[config.mk]
export PLATFORM = ihp-sg13g2
export DESIGN_NAME = npu_cmd_scheduler_flat
export DESIGN_NICKNAME = d
export VERILOG_FILES = /design/src/rtl/npu_cmd_scheduler_if.sv /design/src/rtl/npu_cmd_scheduler.sv /design/src/flat_wrapper.sv
export SDC_FILE = /design/constraint.sdc
export NUM_CORES = 1
export LEC_CHECK = 0
export BUFFER_PORTS_ARGS = -buffer_cell sg13g2_buf_1
export CAP_MARGIN = 10
export CORE_MARGIN = 20
export CORE_UTILIZATION = 52
export CTS_CLUSTER_DIAMETER = 80
export DETAILED_ROUTE_END_ITERATION = 7
export PLACE_DENSITY = 0.8
export RECOVER_POWER = 50
export SLEW_MARGIN = 0
export SYNTH_ARGS = -nofsm -noshare
export SYNTH_HDL_FRONTEND = slang
export SYNTH_SLANG_ARGS = --single-unit
[constraint.sdc]
create_clock -name clk_i -period 1.02 [get_ports clk_i]
set_input_delay 0.102 -clock clk_i [delete_from_list [all_inputs] [get_ports clk_i]]
set_output_delay 0.102 -clock clk_i [all_outputs]
set_load 0.01 [all_outputs]
[src/rtl/npu_cmd_scheduler_if.sv]
// npu_cmd_scheduler_if: host command bus plus NPU controller handshake bundle
// Ports (slave side = scheduler):
//   cmd_valid_i/cmd_op_i/cmd_ready_o : host command offer and acceptance
//   flush_i                          : drop queued, not-yet-issued commands
//   op_type_o/op_end_i               : one-cycle opcode pulse out, completion level in
//   busy_o/pending_o/done_cnt_o      : progress reporting
//   err_o/err_clr_i                  : sticky error flag and its clear
interface npu_cmd_scheduler_if #(
  parameter int DEPTH = 4
);
  logic                   cmd_valid_i;
  logic [1:0]             cmd_op_i;
  logic                   cmd_ready_o;
  logic                   flush_i;
  logic [3:0]             op_type_o;
  logic                   op_end_i;
  logic                   busy_o;
  logic [$clog2(DEPTH):0] pending_o;
  logic [15:0]            done_cnt_o;
  logic                   err_o;
  logic                   err_clr_i;
  modport slave (
    input  cmd_valid_i, cmd_op_i, flush_i, op_end_i, err_clr_i,
    output cmd_ready_o, op_type_o, busy_o, pending_o, done_cnt_o, err_o
  );
  modport master (
    output cmd_valid_i, cmd_op_i, flush_i, op_end_i, err_clr_i,
    input  cmd_ready_o, op_type_o, busy_o, pending_o, done_cnt_o, err_o
  );
endinterface

[src/rtl/npu_cmd_scheduler.sv]
// npu_cmd_scheduler: queues host commands and issues them one at a time to the NPU controller
// Ports: clk_i, rst_ni (async, active-low), bus (npu_cmd_scheduler_if.slave).
module npu_cmd_scheduler #(
  parameter int DWidth     = 32,
  parameter int ADDR_WIDTH = 32,
  parameter int DEPTH      = 4,
  parameter int TIMEOUT    = 4096
) (
  input logic                 clk_i,
  input logic                 rst_ni,
  npu_cmd_scheduler_if.slave  bus
);
  localparam int AW = $clog2(DEPTH);
  localparam int TW = $clog2(TIMEOUT);
  if (DEPTH < 2 || (DEPTH & (DEPTH - 1)) != 0 || TIMEOUT < 8 || DWidth < 1 || ADDR_WIDTH < 1) begin : g_param_chk
    $error("npu_cmd_scheduler: illegal parameters");
  end
  typedef enum logic [1:0] {IDLE, ISSUE, WAIT_END, WAIT_CLR} state_e;
  state_e        state_q, state_d;
  logic [1:0]    mem_q [DEPTH];
  logic [AW-1:0] wr_q, rd_q;
  logic [AW:0]   cnt_q, cnt_d;
  logic [TW-1:0] tmr_q, tmr_d;
  logic [3:0]    op_q, op_d;
  logic [15:0]   done_q, done_d;
  logic          busy_q, err_q, err_d;
  logic          legal, push, pop, tmo;
  assign bus.cmd_ready_o = (cnt_q < (AW+1)'(DEPTH)) & ~bus.flush_i;
  // 01 and 10 are the only legal opcodes: exactly one bit set
  assign legal = ^bus.cmd_op_i;
  assign push  = bus.cmd_valid_i & bus.cmd_ready_o & legal;
  always_comb begin
    state_d = state_q;
    tmr_d   = tmr_q;
    op_d    = 4'h0;
    done_d  = done_q;
    pop     = 1'b0;
    tmo     = 1'b0;
    case (state_q)
      IDLE: if (cnt_q != '0 && !bus.op_end_i) begin
        pop     = 1'b1;
        op_d    = (mem_q[rd_q] == 2'b01) ? 4'hF : 4'h1;
        state_d = ISSUE;
      end
      ISSUE: begin
        tmr_d   = '0;
        state_d = WAIT_END;
      end
      WAIT_END: if (bus.op_end_i) state_d = WAIT_CLR;
      else if (tmr_q == TW'(TIMEOUT - 1)) begin
        tmo     = 1'b1;
        done_d  = done_q + 16'd1;
        state_d = IDLE;
      end else tmr_d = tmr_q + TW'(1);
      WAIT_CLR: if (!bus.op_end_i) begin
        done_d  = done_q + 16'd1;
        state_d = IDLE;
      end
      default: state_d = IDLE;
    endcase
    // flush also discards a same-cycle pop's bookkeeping; the popped command is already in flight
    cnt_d = bus.flush_i ? '0 : cnt_q + (AW+1)'(push) - (AW+1)'(pop);
    err_d = (bus.cmd_valid_i & bus.cmd_ready_o & ~legal) | tmo | (err_q & ~bus.err_clr_i);
  end
  always_ff @(posedge clk_i or negedge rst_ni) begin
    if (!rst_ni) begin
      state_q <= IDLE;
      wr_q    <= '0;
      rd_q    <= '0;
      cnt_q   <= '0;
      tmr_q   <= '0;
      op_q    <= '0;
      done_q  <= '0;
      busy_q  <= 1'b0;
      err_q   <= 1'b0;
    end else begin
      state_q <= state_d;
      wr_q    <= wr_q + AW'(push);
      rd_q    <= bus.flush_i ? wr_q : rd_q + AW'(pop);
      cnt_q   <= cnt_d;
      tmr_q   <= tmr_d;
      op_q    <= op_d;
      done_q  <= done_d;
      busy_q  <= state_d != IDLE;
      err_q   <= err_d;
    end
  end
  always_ff @(posedge clk_i) if (push) mem_q[wr_q] <= bus.cmd_op_i;
  assign bus.op_type_o  = op_q;
  assign bus.busy_o     = busy_q;
  assign bus.pending_o  = cnt_q;
  assign bus.done_cnt_o = done_q;
  assign bus.err_o      = err_q;
endmodule

[src/flat_wrapper.sv]
// flat-port wrapper written by rule: the top's interface ports become plain ports
module npu_cmd_scheduler_flat 
#(
  parameter int DWidth     = 32,
  parameter int ADDR_WIDTH = 32,
  parameter int DEPTH      = 4,
  parameter int TIMEOUT    = 4096
)
  (clk_i, rst_ni, bus_cmd_valid_i, bus_cmd_op_i, bus_flush_i, bus_op_end_i, bus_err_clr_i, bus_cmd_ready_o, bus_op_type_o, bus_busy_o, bus_pending_o, bus_done_cnt_o, bus_err_o);
  npu_cmd_scheduler_if #(.DEPTH(DEPTH)) bus_i ();
  input logic clk_i;
  input logic rst_ni;
  input wire logic [$bits(bus_i.cmd_valid_i)-1:0] bus_cmd_valid_i;
  input wire logic [$bits(bus_i.cmd_op_i)-1:0] bus_cmd_op_i;
  input wire logic [$bits(bus_i.flush_i)-1:0] bus_flush_i;
  input wire logic [$bits(bus_i.op_end_i)-1:0] bus_op_end_i;
  input wire logic [$bits(bus_i.err_clr_i)-1:0] bus_err_clr_i;
  output wire logic [$bits(bus_i.cmd_ready_o)-1:0] bus_cmd_ready_o;
  output wire logic [$bits(bus_i.op_type_o)-1:0] bus_op_type_o;
  output wire logic [$bits(bus_i.busy_o)-1:0] bus_busy_o;
  output wire logic [$bits(bus_i.pending_o)-1:0] bus_pending_o;
  output wire logic [$bits(bus_i.done_cnt_o)-1:0] bus_done_cnt_o;
  output wire logic [$bits(bus_i.err_o)-1:0] bus_err_o;
  assign bus_i.cmd_valid_i = bus_cmd_valid_i;
  assign bus_i.cmd_op_i = bus_cmd_op_i;
  assign bus_i.flush_i = bus_flush_i;
  assign bus_i.op_end_i = bus_op_end_i;
  assign bus_i.err_clr_i = bus_err_clr_i;
  assign bus_cmd_ready_o = bus_i.cmd_ready_o;
  assign bus_op_type_o = bus_i.op_type_o;
  assign bus_busy_o = bus_i.busy_o;
  assign bus_pending_o = bus_i.pending_o;
  assign bus_done_cnt_o = bus_i.done_cnt_o;
  assign bus_err_o = bus_i.err_o;
  npu_cmd_scheduler #(.DWidth(DWidth), .ADDR_WIDTH(ADDR_WIDTH), .DEPTH(DEPTH), .TIMEOUT(TIMEOUT)) u_core (.clk_i(clk_i), .rst_ni(rst_ni), .bus(bus_i));
endmodule
[ihp-sg13g2_excerpts/config.mk]
# Excerpt of ihp-sg13g2/config.mk
# A value set with ?= is a default, which the design's own settings replace.
export DONT_USE_CELLS += \
sg13g2_lgcp_1 \
sg13g2_sighold \
sg13g2_slgcp_1 \
sg13g2_dfrbp_2
export CORE_MARGIN ?= 17.5
export PLACE_DENSITY ?= 0.65
export MIN_ROUTING_LAYER    ?= Metal2
export MAX_ROUTING_LAYER    ?= Metal5
[ihp-sg13g2_excerpts/tech.lef]
# Excerpt of ihp-sg13g2/lef/sg13g2_tech.lef
LAYER Metal2
  TYPE ROUTING ;
  DIRECTION VERTICAL ;
  PITCH 0.48 ;
  WIDTH 0.20 ;
END Metal2
LAYER Metal3
  TYPE ROUTING ;
  DIRECTION HORIZONTAL ;
  PITCH 0.42 ;
  WIDTH 0.20 ;
END Metal3
LAYER Metal4
  TYPE ROUTING ;
  DIRECTION VERTICAL ;
  PITCH 0.48 ;
  WIDTH 0.20 ;
END Metal4
LAYER Metal5
  TYPE ROUTING ;
  DIRECTION HORIZONTAL ;
  PITCH 0.42 ;
  WIDTH 0.20 ;
END Metal5
# Excerpt of ihp-sg13g2/lef/sg13g2_stdcell.lef
SITE CoreSite
  CLASS CORE ;
  SIZE 0.48 BY 3.78 ;
END CoreSite
[ihp-sg13g2_excerpts/setRC.tcl]
# Excerpt of ihp-sg13g2/setRC.tcl
# Resistance in kohm and capacitance in pF, per um of wire. Final timing uses extracted values instead.
set_layer_rc -layer Metal2 -resistance 2.53519E-03 -capacitance 1.69121E-04
set_layer_rc -layer Metal3 -resistance 1.54329E-03 -capacitance 1.82832E-04
set_layer_rc -layer Metal4 -resistance 6.31424E-04 -capacitance 1.66454E-04
set_layer_rc -layer Metal5 -resistance 6.84051E-04 -capacitance 8.57431E-05
set_wire_rc -signal -resistance 2.07259E-03 -capacitance 1.73072E-04
set_wire_rc -clock -resistance 2.48603E-03 -capacitance 1.44812E-04
[ihp-sg13g2_excerpts/cells.lib]
/* Excerpt of the cell library that the flow read, with its values unchanged. Cells: for some kinds
   of gate, the type with the most instances after synthesis of run 1. Some cells of the worst setup
   path after synthesis of run 1 are included. Some of that path's arcs have their delay table, with
   only the index points near the path's slews and loads. Of an arc's conditions, only those that
   set its delay on the path are kept. Other cells, attributes and tables are omitted. */
/* ihp-sg13g2/lib/sg13g2_stdcell_typ_1p20V_25C.lib */
library (sg13g2_stdcell_typ_1p20V_25C) {
  delay_model : table_lookup;
  capacitive_load_unit (1,pf);
  leakage_power_unit : "1pW";
  time_unit : "1ns";
  voltage_unit : "1V";
  nom_temperature : 25;
  nom_voltage : 1.2;
  operating_conditions (sg13g2_stdcell_typ_1p20V_25C) {
    process : 1;
    temperature : 25;
    voltage : 1.2;
  }
  lu_table_template (TIMING_DELAY_7x7ds1) {
    variable_1 : input_net_transition;
    variable_2 : total_output_net_capacitance;
  }
  cell (sg13g2_a21oi_1) {
    area : 9.072;
    cell_leakage_power : 114.477;
    pin (Y) {
      direction : "output";
      function : "!((A1*A2)+B1)";
    }
    pin (A1) {
      direction : "input";
      capacitance : 0.00301392;
    }
    pin (A2) {
      direction : "input";
      capacitance : 0.00304949;
    }
    pin (B1) {
      direction : "input";
      capacitance : 0.00287829;
    }
  }
  cell (sg13g2_a21oi_2) {
    area : 14.5152;
    pin (Y) {
      direction : "output";
      function : "!((A1*A2)+B1)";
      timing () {
        related_pin : "A1";
        timing_sense : negative_unate;
        timing_type : combinational;
        cell_rise (TIMING_DELAY_7x7ds1) {
          index_1 ("0.0186, 0.0966");
          index_2 ("0.001, 0.0468");
          values ( \
            "0.0426892, 0.17852", \
            "0.0672979, 0.210893" \
          );
        }
      }
    }
    pin (A1) {
      direction : "input";
      capacitance : 0.00581304;
    }
    pin (A2) {
      direction : "input";
      capacitance : 0.00608028;
    }
    pin (B1) {
      direction : "input";
      capacitance : 0.00564011;
    }
  }
  cell (sg13g2_buf_16) {
    area : 45.36;
    pin (X) {
      direction : "output";
      function : "A";
      timing () {
        related_pin : "A";
        timing_sense : positive_unate;
        timing_type : combinational;
        cell_fall (TIMING_DELAY_7x7ds1) {
          index_1 ("0.0186, 0.0966, 0.174");
          index_2 ("0.001, 0.3744, 0.624");
          values ( \
            "0.0631229, 0.12956, 0.165312", \
            "0.100157, 0.167888, 0.203552", \
            "0.124746, 0.194519, 0.230303" \
          );
        }
      }
    }
    pin (A) {
      direction : "input";
      capacitance : 0.0170499;
    }
  }
  cell (sg13g2_dfrbpq_1) {
    area : 48.9888;
    cell_leakage_power : 510.516;
    pin (Q) {
      direction : "output";
      function : "IQ";
      timing () {
        related_pin : "CLK";
        timing_sense : non_unate;
        timing_type : rising_edge;
        cell_rise (TIMING_DELAY_7x7ds1) {
          index_1 ("0.0186, 0.0966");
          index_2 ("0.001, 0.0234, 0.039");
          values ( \
            "0.156312, 0.221556, 0.264872", \
            "0.193883, 0.259702, 0.303134" \
          );
        }
      }
    }
    pin (CLK) {
      direction : "input";
      capacitance : 0.00276968;
    }
    pin (D) {
      direction : "input";
      capacitance : 0.00141962;
    }
    pin (RESET_B) {
      direction : "input";
      capacitance : 0.00508666;
    }
    ff (IQ,IQN) {
      clear : "RESET_B'";
      clocked_on : "CLK";
      next_state : "D";
    }
  }
  cell (sg13g2_nand2_1) {
    area : 7.2576;
    cell_leakage_power : 81.2456;
    pin (Y) {
      direction : "output";
      function : "!(A*B)";
    }
    pin (A) {
      direction : "input";
      capacitance : 0.00288593;
    }
    pin (B) {
      direction : "input";
      capacitance : 0.00297812;
    }
  }
  cell (sg13g2_nand4_1) {
    area : 10.8864;
    pin (Y) {
      direction : "output";
      function : "!(A*B*C*D)";
      timing () {
        related_pin : "C";
        timing_sense : negative_unate;
        timing_type : combinational;
        cell_fall (TIMING_DELAY_7x7ds1) {
          index_1 ("0.0186, 0.0966");
          index_2 ("0.001, 0.0234");
          values ( \
            "0.0791897, 0.257114", \
            "0.10484, 0.287102" \
          );
        }
      }
    }
    pin (A) {
      direction : "input";
      capacitance : 0.00287103;
    }
    pin (B) {
      direction : "input";
      capacitance : 0.00301034;
    }
    pin (C) {
      direction : "input";
      capacitance : 0.00302907;
    }
    pin (D) {
      direction : "input";
      capacitance : 0.00299934;
    }
  }
  cell (sg13g2_xor2_1) {
    area : 14.5152;
    cell_leakage_power : 184.817;
    pin (X) {
      direction : "output";
      function : "(A^B)";
      timing () {
        related_pin : "B";
        timing_sense : positive_unate;
        timing_type : combinational;
        when : "!A";
        cell_rise (TIMING_DELAY_7x7ds1) {
          index_1 ("0.0186, 0.0966");
          index_2 ("0.001, 0.0234");
          values ( \
            "0.0748588, 0.203347", \
            "0.106176, 0.236836" \
          );
        }
      }
    }
    pin (A) {
      direction : "input";
      capacitance : 0.00574527;
    }
    pin (B) {
      direction : "input";
      capacitance : 0.00513561;
    }
  }
}
* Word-level counts from Yosys, hierarchy flattened
Memories as Yosys holds them, arrays and structs flattened.
Cells that the tools add are included.
** Operators by class
- Add/subtract/negate cells :: 6
- Equality and inequality tests :: 9
- Magnitude comparators :: 1
- $mul :: 0
- Shift operators :: 0
- Reductions and logical operators :: 10
- Div/mod/pow operators :: 0
- Mux-type cells :: 24
- Bitwise operators :: 10
** Operators with widths (count)
- $mux W16 :: 3
- $pmux W16 S2 :: 1
- $mux W12 :: 2
- $pmux W12 S2 :: 1
- $add A16 B1 Y16 const B :: 1
- $add A12 B1 Y12 const B :: 1
- $eq A12 B12 Y1 const B :: 1
- $mux W4 :: 3
- $mux W2 :: 5
- $pmux W2 S4 :: 1
- $mux W1 :: 7
- $ne A2 B2 Y1 const B :: 3
- $reduce_bool A2 Y1 :: 3
- $and A1 B1 Y1 :: 5
- $add A2 B1 Y2 :: 2
- $eq A2 B1 Y1 const B :: 2
- $eq A2 B2 Y1 const B :: 2
- $reduce_and A4 Y1 :: 1
- $add A3 B1 Y3 :: 1
- $lt A3 B3 Y1 const B :: 1
- $mux W3 :: 1
- $not A1 Y1 :: 3
- $reduce_and A3 Y1 :: 1
- $reduce_bool A3 Y1 :: 1
- other kinds (7) :: 8
** Word-level totals
- Bits in latches :: 0
- Memories :: 1
- Bits of input ports :: 8
- Memory bits (read-only) :: 0
- Logic and storage cells :: 70
- Flip-flop bits (word level) :: 43
- Bits in writable memories :: 8
** Memories
- u_core.mem_q :: words 4, bits a word 2, rd ports 1, clocked after Yosys merged registers in 0, wr ports 1, line npu_cmd_scheduler.sv:20 : logic [1:0] mem_q [DEPTH];

* Longest topological paths before layout
Gate-level depths: netlist of run 1.
- Word-level depth :: 7
- Mapped depth :: 7

* Worst setup path before layout of run 1
Ideal clock, no wire load.
- Path type :: register -> register
- From :: register u_core.tmr_q[2]
- To :: register u_core.done_q[14], in the netlist u_core.bus.done_cnt_o[14]
- Library setup time :: 124 ps
- Arrival time :: 977 ps
- Required time :: 896 ps
- Path buffers :: 2
- Cell stages (with the launch flop) :: 7
- Setup slack :: -81 ps
- Cells stage by stage :: dfrbpq_1 -> nand4_1 -> or4_1 -> buf_4 -> buf_16 -> a21oi_2 -> xor2_1
** On the way
- Longest elaborated chain between the ends :: 3
** Ends and longest elaborated chain
- start: declaration :: line npu_cmd_scheduler.sv:23 : logic [TW-1:0] tmr_q, tmr_d;
- start signal: assignment :: line npu_cmd_scheduler.sv:81 : tmr_q <= tmr_d;
- $eq A12 B12 Y1 :: line npu_cmd_scheduler.sv:50 : else if (tmr_q == TW'(TIMEOUT - 1)) begin
- $ne A2 B1 Y1 (no source line)
- $reduce_and A4 Y1 (no source line)
- end signal: assignment :: line npu_cmd_scheduler.sv:83 : done_q <= done_d;
- end: declaration :: line npu_cmd_scheduler.sv:25 : logic [15:0] done_q, done_d;
No other way between the ends.
A chain may end at the register's enable or synchronous reset.

* Final worst setup path of run 1
- From :: register u_core.state_q[1]
- To :: register u_core.done_q[13], in the netlist u_core.bus.done_cnt_o[13]
** On the way
- Longest elaborated chain between the ends :: 3
** Ends and longest elaborated chain
- start: declaration :: line npu_cmd_scheduler.sv:19 : state_e state_q, state_d;
- start signal: assignment :: line npu_cmd_scheduler.sv:77 : state_q <= state_d;
- $eq A2 B2 Y1 :: line npu_cmd_scheduler.sv:39 : case (state_q)
- $ne A2 B1 Y1 (no source line), or another cell as far along
- $reduce_and A4 Y1 (no source line)
Parallel ways exist; a longest one is shown, timed or not.

* Cells and area after synthesis of run 1, for the excerpt's cell types
** Cells by type
- dfrbpq_1 :: count 49, area of all instances 2400.5 µm²
- nand2_1 :: count 19, area of all instances 137.9 µm²
- a21oi_1 :: count 18, area of all instances 163.3 µm²
- xor2_1 :: count 15, area of all instances 217.7 µm²
- a21oi_2 :: count 9, area of all instances 130.6 µm²
- nand4_1 :: count 8, area of all instances 87.1 µm²
- buf_16 :: count 1, area of all instances 45.4 µm²
- other types (30) :: count 140, area of all instances 1525.8 µm²
- total :: count 259, area of all instances 4708.3 µm²

* Cell delays on the worst setup path before layout of run 1
Ideal clock, no wire load.
** Launch
- Path type :: register -> register
- Clock arrival at the launching flip-flop :: 0.0000 ns
** Arcs
- dfrbpq_1 :: pins CLK to Q, edge in and out rise to rise, input slew 0.0000 ns, output load 0.0175 pF, cell delay 0.1953 ns, arrival at the output 0.1953 ns
- nand4_1 :: pins C to Y, edge in and out rise to fall, input slew 0.0805 ns, output load 0.0143 pF, cell delay 0.2074 ns, arrival at the output 0.4026 ns
- or4_1 :: pins B to X, edge in and out fall to fall, input slew 0.1938 ns, output load 0.0036 pF, cell delay 0.2416 ns, arrival at the output 0.6442 ns
- buf_4 :: pins A to X, edge in and out fall to fall, input slew 0.0456 ns, output load 0.0320 pF, cell delay 0.0970 ns, arrival at the output 0.7412 ns
- buf_16 :: pins A to X, edge in and out fall to fall, input slew 0.0396 ns, output load 0.0557 pF, cell delay 0.0829 ns, arrival at the output 0.8241 ns
- a21oi_2 :: pins A1 to Y, edge in and out fall to rise, input slew 0.0270 ns, output load 0.0052 pF, cell delay 0.0579 ns, arrival at the output 0.8820 ns
- xor2_1 :: pins B to X, edge in and out rise to rise, input slew 0.0629 ns, output load 0.0014 pF, cell delay 0.0950 ns, arrival at the output 0.9770 ns
** End of the path
- Arrival time :: 0.9770 ns
- Required time :: 0.8962 ns
- Setup slack :: -0.0808 ns

==> metrics.yaml, run 1 <==
status: "finished, violations left"
violations: "setup timing"
wl_metal2_um: 4675
clkTransAtPathRegs_ps: 50
layout_common_cells: "buf_1, dfrbpq_1, nand2_1"
vias_per_cell: 5.795
p_leak_nw: 206.5
rows: 24
grt_pass1_vias: 2247
yosysWarningCount: 1
hold_viol: 0
cp-end-kind: "register"
hp-class: "primary input to register"
worst_slew_pin_slew_ps: 238.6
clkPwrFrac_pct: 14.6
synth-simple-area-share_pct: 21.62
critPathRequiredTime_ps: 1120
synth_seq_cells: 49
core_area_um2: 8578
yosysSeqAreaShare_pct: 50.98
first_pass_iters: 4
power_mw: 5.322
start_kind: "register"
synth-xor-area-share_pct: 5.858
p_switching_mw: 1.229
hold_depth: 3
clock_path_buffers: 2
grt_util_all_layers_pct: 6.494
rr_startpoint: "u_core.state_q[1]$_DFF_PN0_"
hold_slack_ps: 90.70
grt_start_max_net_pins: 9
fmax_mhz: 920.1
ant_nets: 0
area_delta_synth_final_pct: 22.39
grt_first_pass_wirelength_um: 13280
postSynthAreaPerCell_um2: 18.18
wl_metal4_um: 363
drv_fanout: 0
seq_power_share_pct: 62.9
diodes: 0
gp_congestion: 0.5057
cap_violations: 0
fin_util_pct: 67.17
synth_mux_area_share_pct: 4.663
cts_max_level: 3
port_buffers: 33
synth_comb_area_leader: "simple AND/OR/NAND/NOR gates"
taps: 0
p_per_area_nw_per_um2: 923.6
place.detailed.hpwl_um: 6293
ys_types: 37
slew_headroom_pct: 90.48
path_max_fanout: 6
grt-ovfl-total: 0
place_worst_setup_slack_ps: -69.59
min_period_ps: 1087
arrival_ps: 1190
antenna_found_initial: 0
worstHoldEndpoint: "u_core.bus.err_o$_DFF_PN0_"
p_int_mw: 4.094
syn_area_um2: 4708
critPathKind: "register to register"
clock_sinks: 49
setup_violations: 20
drc: 0
power_frac_comb_pct: 22.5
min_period_over_period_pct: 106.5
hp-start: "bus_err_clr_i"
dpl_cell_area_um2: 5354
drv_slew: 0
floorplan.initialDensity_pct: 54.89
cts_root_buf: "buf_4"
stdcell_area_um2: 5763
routed-wl-metal3_um: 3395
r2r-end: "u_core.bus.done_cnt_o[13]$_DFFE_PN0P_"
totalWireLength_um: 8434
synth-compound-area-share_pct: 11.67
final_common_cell: "buf_1"
r2r_cells: 5
die_h_um: 135.2
via_count: 2208
cts_buffers: 9
die_area_um2: 18270
drive_above_1_share_pct: 18.11
rsz0062_at_grt: "true"
die_x_um: 135.2
layout_setup_ws_ps: -66.81
boundaryPins: 34
swShare_pct: 23.08
first_iter_violations: 131
avgRoutedWirePerCell_um: 22.14
clk_latency_ps: 230
tritoncts: "done"
final_nets: 384
ir_drop_mv: 10.01
syn_inst: 259
fin_skew_ps: 5.287
r2r_slack_ps: -70
## critical path, cell delays in order (launching register included)
cell,delay (ps)
dfrbpq_2,240
nand3b_1,110
or4_1,280
buf_2,130
a21oi_2,70
xor2_1,130
## through the flow
stage,setup TNS (ps),std cells
2_1_floorplan,-574.8,266
3_3_place_gp,-534.3,354
3_5_place_dp,-676.7,354
4_1_cts,-372.5,372
5_1_grt,-2202,381
6_report,-537.6,381
## timing repair
| action | 4_1_cts | 5_1_grt |
|---|---|---|
| pin swaps | 9 | 17 |
| setup endpoints to repair | 25 | 40 |
| hold buffers | 0 | 0 |
| gates cloned | 0 | 0 |
| setup buffers | 2 | 10 |
| gates resized for setup | 13 | 22 |
## synth_stat cells
| cell | count | area [um^2] |
|---|---|---|
| a22oi_1 | 2 | 21.70 |
| buf_16 | 1 | 45.36 |
| or3_1 | 4 | 50.80 |
| mux4_1 | 1 | 38.10 |
| buf_8 | 1 | 23.59 |
| nor2b_1 | 10 | 90.72 |
| and2_1 | 10 | 90.72 |
| dfrbpq_1 | 49 | 2400 |
| nor3_2 | 1 | 16.33 |
| buf_2 | 2 | 18.14 |
| nor4_1 | 2 | 21.77 |
| nand3b_1 | 2 | 25.40 |
| a21oi_1 | 18 | 163.3 |
| buf_1 | 6 | 43.55 |
| mux2_1 | 10 | 181.4 |
| tiehi | 1 | 7.258 |
| o21ai_1 | 15 | 136.1 |
| nand2b_1 | 6 | 54.43 |
| a221oi_1 | 5 | 72.58 |
| xnor2_1 | 4 | 58.06 |
| nor3_1 | 11 | 99.79 |
| nor2_2 | 1 | 10.89 |
| and3_1 | 4 | 50.80 |
| nor2b_2 | 1 | 12.70 |
| xor2_1 | 15 | 217.7 |
| nor2_1 | 6 | 43.55 |
| buf_4 | 4 | 58.06 |
| inv_1 | 9 | 48.99 |
| nand4_1 | 8 | 87.09 |
| and4_1 | 2 | 29.03 |
| a21o_1 | 2 | 25.40 |
| nand3_1 | 14 | 127.0 |
| a21oi_2 | 9 | 130.6 |
| and4_2 | 2 | 32.66 |
| nor4_2 | 1 | 21.77 |
| or4_1 | 1 | 14.52 |
| nand2_1 | 19 | 137.9 |
## cells by family (layout without fill, tap and decap cells)
logic type / count (synthesis) / in the layout
simple gates: 105 / 105
xor+xnor: 19 / 19
buf+inv: 23 / 138
compound gates: 51 / 51
mux: 11 / 11
flops: 49 / 49
other cells: 1 / 8
## sequential cells by signal (all words and copies together), names as in the netlist
name / cells
u_core.bus.op_type_o: 2
u_core.wr_q: 2
u_core.bus.busy_o: 1
u_core.bus.pending_o: 3
u_core.mem_q: 8
u_core.rd_q: 2
u_core.bus.err_o: 1
u_core.bus.done_cnt_o: 16
u_core.state_q: 2
u_core.tmr_q: 12
## power by group through the flow
stage,sequential [mW],combinational [mW],clock [mW]
4_1_cts,3.34,1.12,0.803
2_1_floorplan,3.38,0.674,0
5_1_grt,3.37,1.32,0.855
3_3_place_gp,3.35,1.05,0
3_5_place_dp,3.37,1.09,0
6_report,3.35,1.20,0.778
## how the worst max path moves through the flow
stage	start	to	slack [ps]	depth (start not counted)
after floorplan	u_core.tmr_q[8]$_DFFE_PN0P_	u_core.bus.done_cnt_o[14]$_DFFE_PN0P_	-60	6
after global placement	u_core.state_q[1]$_DFF_PN0_	u_core.bus.done_cnt_o[2]$_DFFE_PN0P_	-50	5
after detailed placement	u_core.state_q[1]$_DFF_PN0_	u_core.bus.done_cnt_o[6]$_DFFE_PN0P_	-70	5
after CTS	u_core.tmr_q[2]$_DFFE_PN0P_	u_core.bus.done_cnt_o[11]$_DFFE_PN0P_	-50	5
after global routing	u_core.tmr_q[11]$_DFFE_PN0P_	u_core.bus.done_cnt_o[11]$_DFFE_PN0P_	-130	5
final	u_core.state_q[1]$_DFF_PN0_	u_core.bus.done_cnt_o[13]$_DFFE_PN0P_	-70	5
## final cells by class
type	count	area, um^2
flip-flops and latches	49	2411
clock inverters	7	38.10
tie cells	8	58.06
multi-input cells	186	2166
inverters	9	48.99
clock buffers	9	130.6
fillers	424	2816
repair buffers	113	909.0
## layer usage
| metal | track usage, % | part of all wire, % |
|---|---|---|
| Metal4 | 0.3148 | 4.3 |
| Metal5 | 0 | 0 |
| Metal3 | 9.490 | 40 |
| Metal2 | 17.18 | 55 |
No activity file was read; power rests on OpenSTA's default activity.
==> run 2, diff against run 1 <==
- CORE_UTILIZATION: 52 -> 53
- CTS_BUF_LIST: default -> sg13g2_buf_2
- PLACE_DENSITY: 0.8 -> 0.82
==> run 2 against run 1 <==
The run still ends with setup timing unresolved; sequential power decreased by 1%; maximum frequency decreased by 3.9%; sequential share of layout area increased by 0.89 points; critical endpoint is now u_core.bus.done_cnt_o[0]$_DFFE_PN0P_.
==> metrics.yaml, run 2 (synthesis results as in run 1) <==
status: "finished, violations left"
violations: "setup timing"
setup_violations: 27  # +35%
final_nets: 376  # -2.1%
vias_per_cell: 5.952  # +2.7%
drv_slew: 0  # unchanged
fmax_mhz: 884.4  # -3.9%
final_common_cell: "buf_1"
fin_util_pct: 66.01  # -1.2 points
grt_pass1_vias: 2186  # -2.7%
grt_start_max_net_pins: 9  # unchanged
path_max_fanout: 5  # -1
cts_max_level: 3  # unchanged
grt_util_all_layers_pct: 6.656  # +0.16 points
critPathKind: "register to register"
arrival_ps: 1290  # +100 ps
ir_drop_mv: 11.10  # +11%
first_pass_iters: 4  # unchanged
power_mw: 5.118  # -3.8%
cts_buffers: 9  # unchanged
ant_nets: 0  # unchanged
gp_congestion: 0.5285  # +4.5%
nFillCells: 434  # +2.4%
finalSetupTns_ps: -1732  # -1194 ps
drive_above_1_share_pct: 16.09  # -2.0 points
critPathRequiredTime_ps: 1180  # +60 ps
totalWireLength_um: 8557  # +1.5%
port_buffers: 33  # unchanged
clock_sinks: 49  # unchanged
boundaryPins: 34  # unchanged
die_h_um: 134.3  # -0.67%
min_period_ps: 1131  # +43.89 ps
regArea_um2: 2408  # -0.15%
core_area_um2: 8535  # -0.51%
antenna_found_initial: 0  # unchanged
rsz0062_at_grt: "true"
floorplan.initialDensity_pct: 55.17  # +0.28 points
hold_viol: 0  # unchanged
p_leak_nw: 209.0  # +1.2%
largest_reg_flops: 16  # unchanged
drc: 0  # unchanged
rows: 24  # unchanged
hp-class: "primary input to register"
die_area_um2: 18020  # -1.3%
drv_fanout: 0  # unchanged
clk_latency_ps: 260  # +30 ps
diodes: 0  # unchanged
die_x_um: 134.3  # -0.67%
slew_headroom_pct: 91.27  # +0.79 points
grt_first_pass_wirelength_um: 13510  # +1.8%
layout_setup_ws_ps: -110.7  # -43.89 ps
area_delta_synth_final_pct: 19.65
cts_root_buf: "buf_2"
start_kind: "register"
hold_buffers: 0  # unchanged
multi_input_area_um2: 2119  # -2.2%
p_per_area_nw_per_um2: 908.5  # -1.6%
grt-ovfl-total: 0  # unchanged
min_period_over_period_pct: 110.9  # +4.3 points
clkTransAtPathRegs_ps: 80  # +30 ps
place.detailed.hpwl_um: 6416  # +2.0%
via_count: 2220  # +0.54%
cap_violations: 0  # unchanged
layout_common_cells: "buf_1, dfrbpq_1, buf_2"
cp-end-kind: "register"
avgRoutedWirePerCell_um: 22.94  # +3.6%
clock_path_buffers: 2  # unchanged
tritoncts: "done"
fin_skew_ps: 10.29  # +5.005 ps
first_iter_violations: 137  # +4.6%
taps: 0  # unchanged
worst_slew_pin_slew_ps: 218.8  # -19.83 ps
==> run 2: layout make-up <==
type / count / area share, %
inverter: 9 / 0.8696
tie: 8 / 1.031
clock inverter: 7 / 0.6763
multi-input combinational: 186 / 37.62
sequential: 49 / 42.74
clock buffer: 9 / 1.449
timing repair buffer: 105 / 15.62
==> run 2: power breakdown <==
group	switching (mW)	internal [mW]	total [mW]
Combinational	0.617	0.569	1.19
Sequential	0.171	3.14	3.31
Clock	0.428	0.197	0.625
Total	1.22	3.90	5.12
==> run 2: per-stage QoR <==
stage	cells	setup WS, ps	area [um^2]	hold slack, ps
floorplan	266	-58.59	4772	199.0
global placement	348	-22.99	5367	263.9
detailed placement	348	-62.16	5367	267.5
CTS	366	-59.36	5545	44.69
global route	373	-179.2	5634	31.08
finish	373	-110.7	5634	64.77
==> run 2: metal layers <==
| metal | wire [um] | GRT usage [%] |
|---|---|---|
| Metal2 | 4815 | 17.98 |
| Metal5 | 0 | 0 |
| Metal4 | 210 | 0 |
| Metal3 | 3531 | 9.713 |
==> run 2: worst paths after layout <==
kind	start	endpoint	slack (ps)	cells after the start
worst min-delay path	bus_cmd_valid_i	u_core.bus.err_o$_DFF_PN0_	60	3
min in group asynchronous	rst_ni	u_core.bus.pending_o[2]$_DFF_PN0_	190	2
worst max-delay path	u_core.tmr_q[7]$_DFFE_PN0P_	u_core.bus.done_cnt_o[0]$_DFFE_PN0P_	-110	6
worst min register to register	u_core.bus.done_cnt_o[15]$_DFFE_PN0P_	u_core.bus.done_cnt_o[15]$_DFFE_PN0P_	290	1
max in group asynchronous	rst_ni	u_core.bus.done_cnt_o[6]$_DFFE_PN0P_	410	4
worst max register to register	u_core.tmr_q[7]$_DFFE_PN0P_	u_core.bus.done_cnt_o[0]$_DFFE_PN0P_	-110	6
==> run 2: repair_timing <==
item	in CTS	in global routing
resized for setup	9	14
setup endpoints to repair	28	43
setup buffers	2	8
pin swaps	12	17
==> run 2: worst max-delay path, stage by stage (launching register included) <==
cell and delay [ps]:
dfrbpq_1 210, nand4_1 180, buf_2 140, nor3_2 160
buf_2 150, o21ai_1 80, xnor2_1 100
==> run 3, diff against run 2 <==
--- a/config.mk
+++ b/config.mk
@@ -7,5 +7,5 @@
 export LEC_CHECK = 0
 export BUFFER_PORTS_ARGS = -buffer_cell sg13g2_buf_1
-export CAP_MARGIN = 10
+export CAP_MARGIN = 40
 export CORE_MARGIN = 20
 export CORE_UTILIZATION = 53
@@ -13,5 +13,5 @@
 export CTS_CLUSTER_DIAMETER = 80
 export DETAILED_ROUTE_END_ITERATION = 7
-export PLACE_DENSITY = 0.82
+export PLACE_DENSITY = 0.79
 export RECOVER_POWER = 50
 export SLEW_MARGIN = 0
==> constraint.sdc (replaced) <==
create_clock -name clk_i -period 1.02 [get_ports clk_i]
set_input_delay 0.153 -clock clk_i [delete_from_list [all_inputs] [get_ports clk_i]]
set_output_delay 0.153 -clock clk_i [all_outputs]
set_load 0.01 [all_outputs]
==> run 3 against run 2 <==
First-iteration DRC count shrank 5.8%; clock-buffer cell count unchanged; wire length about the same; clock skew barely moved; cell area is 3.8% higher; non-clock buffer count rose by 9; register-to-register slack improved by 40 ps; via count is 0.90% lower; largest power group unchanged; the run still ends with setup timing unresolved.
==> metrics.yaml, run 3 (synthesis results as in run 1) <==
violations: "setup timing"
tritoncts: "done"
hold_viol: 0  # unchanged
die_x_um: 134.3  # unchanged
drv_fanout: 0  # unchanged
p_leak_nw: 203.2  # -2.8%
cp-end-kind: "register"
layout_common_cells: "buf_1, dfrbpq_1, buf_2"
clock_sinks: 49  # unchanged
cp_top_family: "buffers and inverters"
slowest_stage: "dfrbpq_1"
crit_buf_inv: 3  # +1
critPathKind: "register to register"
cts_buffers: 9  # unchanged
wl_metal2_um: 4967  # +3.2%
clk_latency_ps: 270  # about the same
first_iter_violations: 129  # -5.8%
largest_reg_flops: 16  # unchanged
hold_slack_ps: 93.86  # +29.09 ps
hp-class: "primary input to register"
cts_root_buf: "buf_2"
grtUsagemetal4_pct: 0  # unchanged
grt_util_all_layers_pct: 6.708  # +0.051 points
boundaryPins: 34  # unchanged
rsz0062_at_grt: "true"
core_area_um2: 8535  # unchanged
via_count: 2200  # -0.90%
critPathRequiredTime_ps: 1170  # about the same
final_common_cell: "buf_1"
crit_chain: "nand4_1 -> buf_2 -> buf_8 -> nor3_2 -> buf_1 -> o21ai_1 -> a21o_1"
dp_cells: 353  # +1.4%
gp_congestion: 0.5024  # -4.9%
grt.busiest_layer: "Metal2"
drc: 0  # unchanged
final_nets: 385  # +2.4%
slew_headroom_pct: 90.84  # -0.43 points
first_pass_iters: 4  # unchanged
min_period_over_period_pct: 106.8  # -4.0 points
die_area_um2: 18020  # unchanged
clock_path_buffers: 2  # unchanged
finalSetupTns_ps: -973.1  # +758.5 ps
vias_per_cell: 5.759  # -3.2%
hold_buffers: 0  # unchanged
grt-ovfl-total: 0  # unchanged
fin_skew_ps: 10.26  # -0.03300 ps
arrival_ps: 1240  # -50 ps
status: "finished, violations left"
cts_max_level: 3  # unchanged
worst_slew_pin_slew_ps: 229.7  # +10.90 ps
fin_util_pct: 68.54  # +2.5 points
drive_above_1_share_pct: 20.42  # +4.3 points
setup_violations: 28  # +3.7%
taps: 0  # unchanged
clkTransAtPathRegs_ps: 80  # about the same
routed-wl-metal3_um: 3463  # -1.9%
rows: 24  # unchanged
antenna_found_initial: 0  # unchanged
place.detailed.hpwl_um: 6351  # -1.0%
max_stage_delay_ps: 200  # about the same
totalWireLength_um: 8563  # about the same
area_delta_synth_final_pct: 24.24
diodes: 0  # unchanged
wl_metal4_um: 133  # -37%
die_h_um: 134.3  # unchanged
port_buffers: 33  # unchanged
final_cell_count_no_fill: 382  # +2.4%
start_kind: "register"
ant_nets: 0  # unchanged
floorplan.initialDensity_pct: 55.17  # unchanged
grt_pass1_vias: 2239  # +2.4%
grt_start_max_net_pins: 9  # unchanged
min_period_ps: 1090  # -40.93 ps
drv_slew: 0  # unchanged
path_max_fanout: 3  # -2
cap_violations: 0  # unchanged
grtUsagemetal3_pct: 9.733  # +0.020 points
use_metal2_pct: 18.19  # +0.21 points
fmax_mhz: 917.6  # +3.8%
ir_drop_mv: 5.732  # -48%
p_per_area_nw_per_um2: 884.9  # -2.6%
avgRoutedWirePerCell_um: 22.42  # -2.3%
layout_setup_ws_ps: -69.77  # +40.93 ps
grt_first_pass_wirelength_um: 13690  # +1.3%
==> run 3: what timing repair did <==
action,CTS,global route
pin swaps,6,22
setup buffers,4,12
resized for setup,8,40
setup endpoints to repair,29,44
==> run 3: worst paths after layout <==
kind	startpoint	endpoint	slack [ps]	cells after the start
worst max-delay path	u_core.tmr_q[2]$_DFFE_PN0P_	u_core.bus.busy_o$_DFF_PN0_	-70	7
worst min-delay path	bus_err_clr_i	u_core.bus.err_o$_DFF_PN0_	90	3
worst max register to register	u_core.tmr_q[2]$_DFFE_PN0P_	u_core.bus.busy_o$_DFF_PN0_	-70	7
worst min register to register	u_core.bus.done_cnt_o[15]$_DFFE_PN0P_	u_core.bus.done_cnt_o[15]$_DFFE_PN0P_	280	1
max in group asynchronous	rst_ni	u_core.tmr_q[8]$_DFFE_PN0P_	320	3
min in group asynchronous	rst_ni	u_core.bus.done_cnt_o[7]$_DFFE_PN0P_	170	1
==> run 3: worst reg2reg max path, stage by stage (launching register included) <==
cell and delay [ps]:
dfrbpq_1 200, nand4_1 110, buf_2 110, buf_8 80
nor3_2 160, buf_1 110, o21ai_1 80, a21o_1 130
==> run 3: where the power goes <==
| part | internal (mW) | switching, mW |
|---|---|---|
| clock network | 0.196 | 0.426 |
| registers | 3.14 | 0.170 |
| logic | 0.617 | 0.631 |
| total | 3.95 | 1.23 |
==> run 3: area by class of cell <==
| cell class | count | area [um^2] |
|---|---|---|
| clock buffers | 9 | 81.65 |
| repair buffers | 114 | 1027 |
| fillers | 398 | 2685 |
| tie cells | 8 | 58.06 |
| clock inverters | 7 | 38.10 |
| inverters | 9 | 48.99 |
| multi-input cells | 186 | 2188 |
| flip-flops and latches | 49 | 2408 |
==> run 3: per-layer routing <==
| layer | share of wire (%) | vias up |
|---|---|---|
| Metal1 | - | 1187 |
| Metal2 | 58 | 981 |
| Metal3 | 40 | 32 |
| Metal4 | 1.6 | 0 |
| Metal5 | 0 | - |
==> run 3: through the flow <==
step                      power [mW]  cell area (um^2)  setup slack (ps)
final                          5.176              5850            -69.77
after detailed placement       4.459              5414            -94.72
after global routing           5.414              5850            -129.6
after CTS                      5.068              5585            -78.34
after global placement         4.405              5414            -54.46
after floorplan                4.054              4772            -58.59
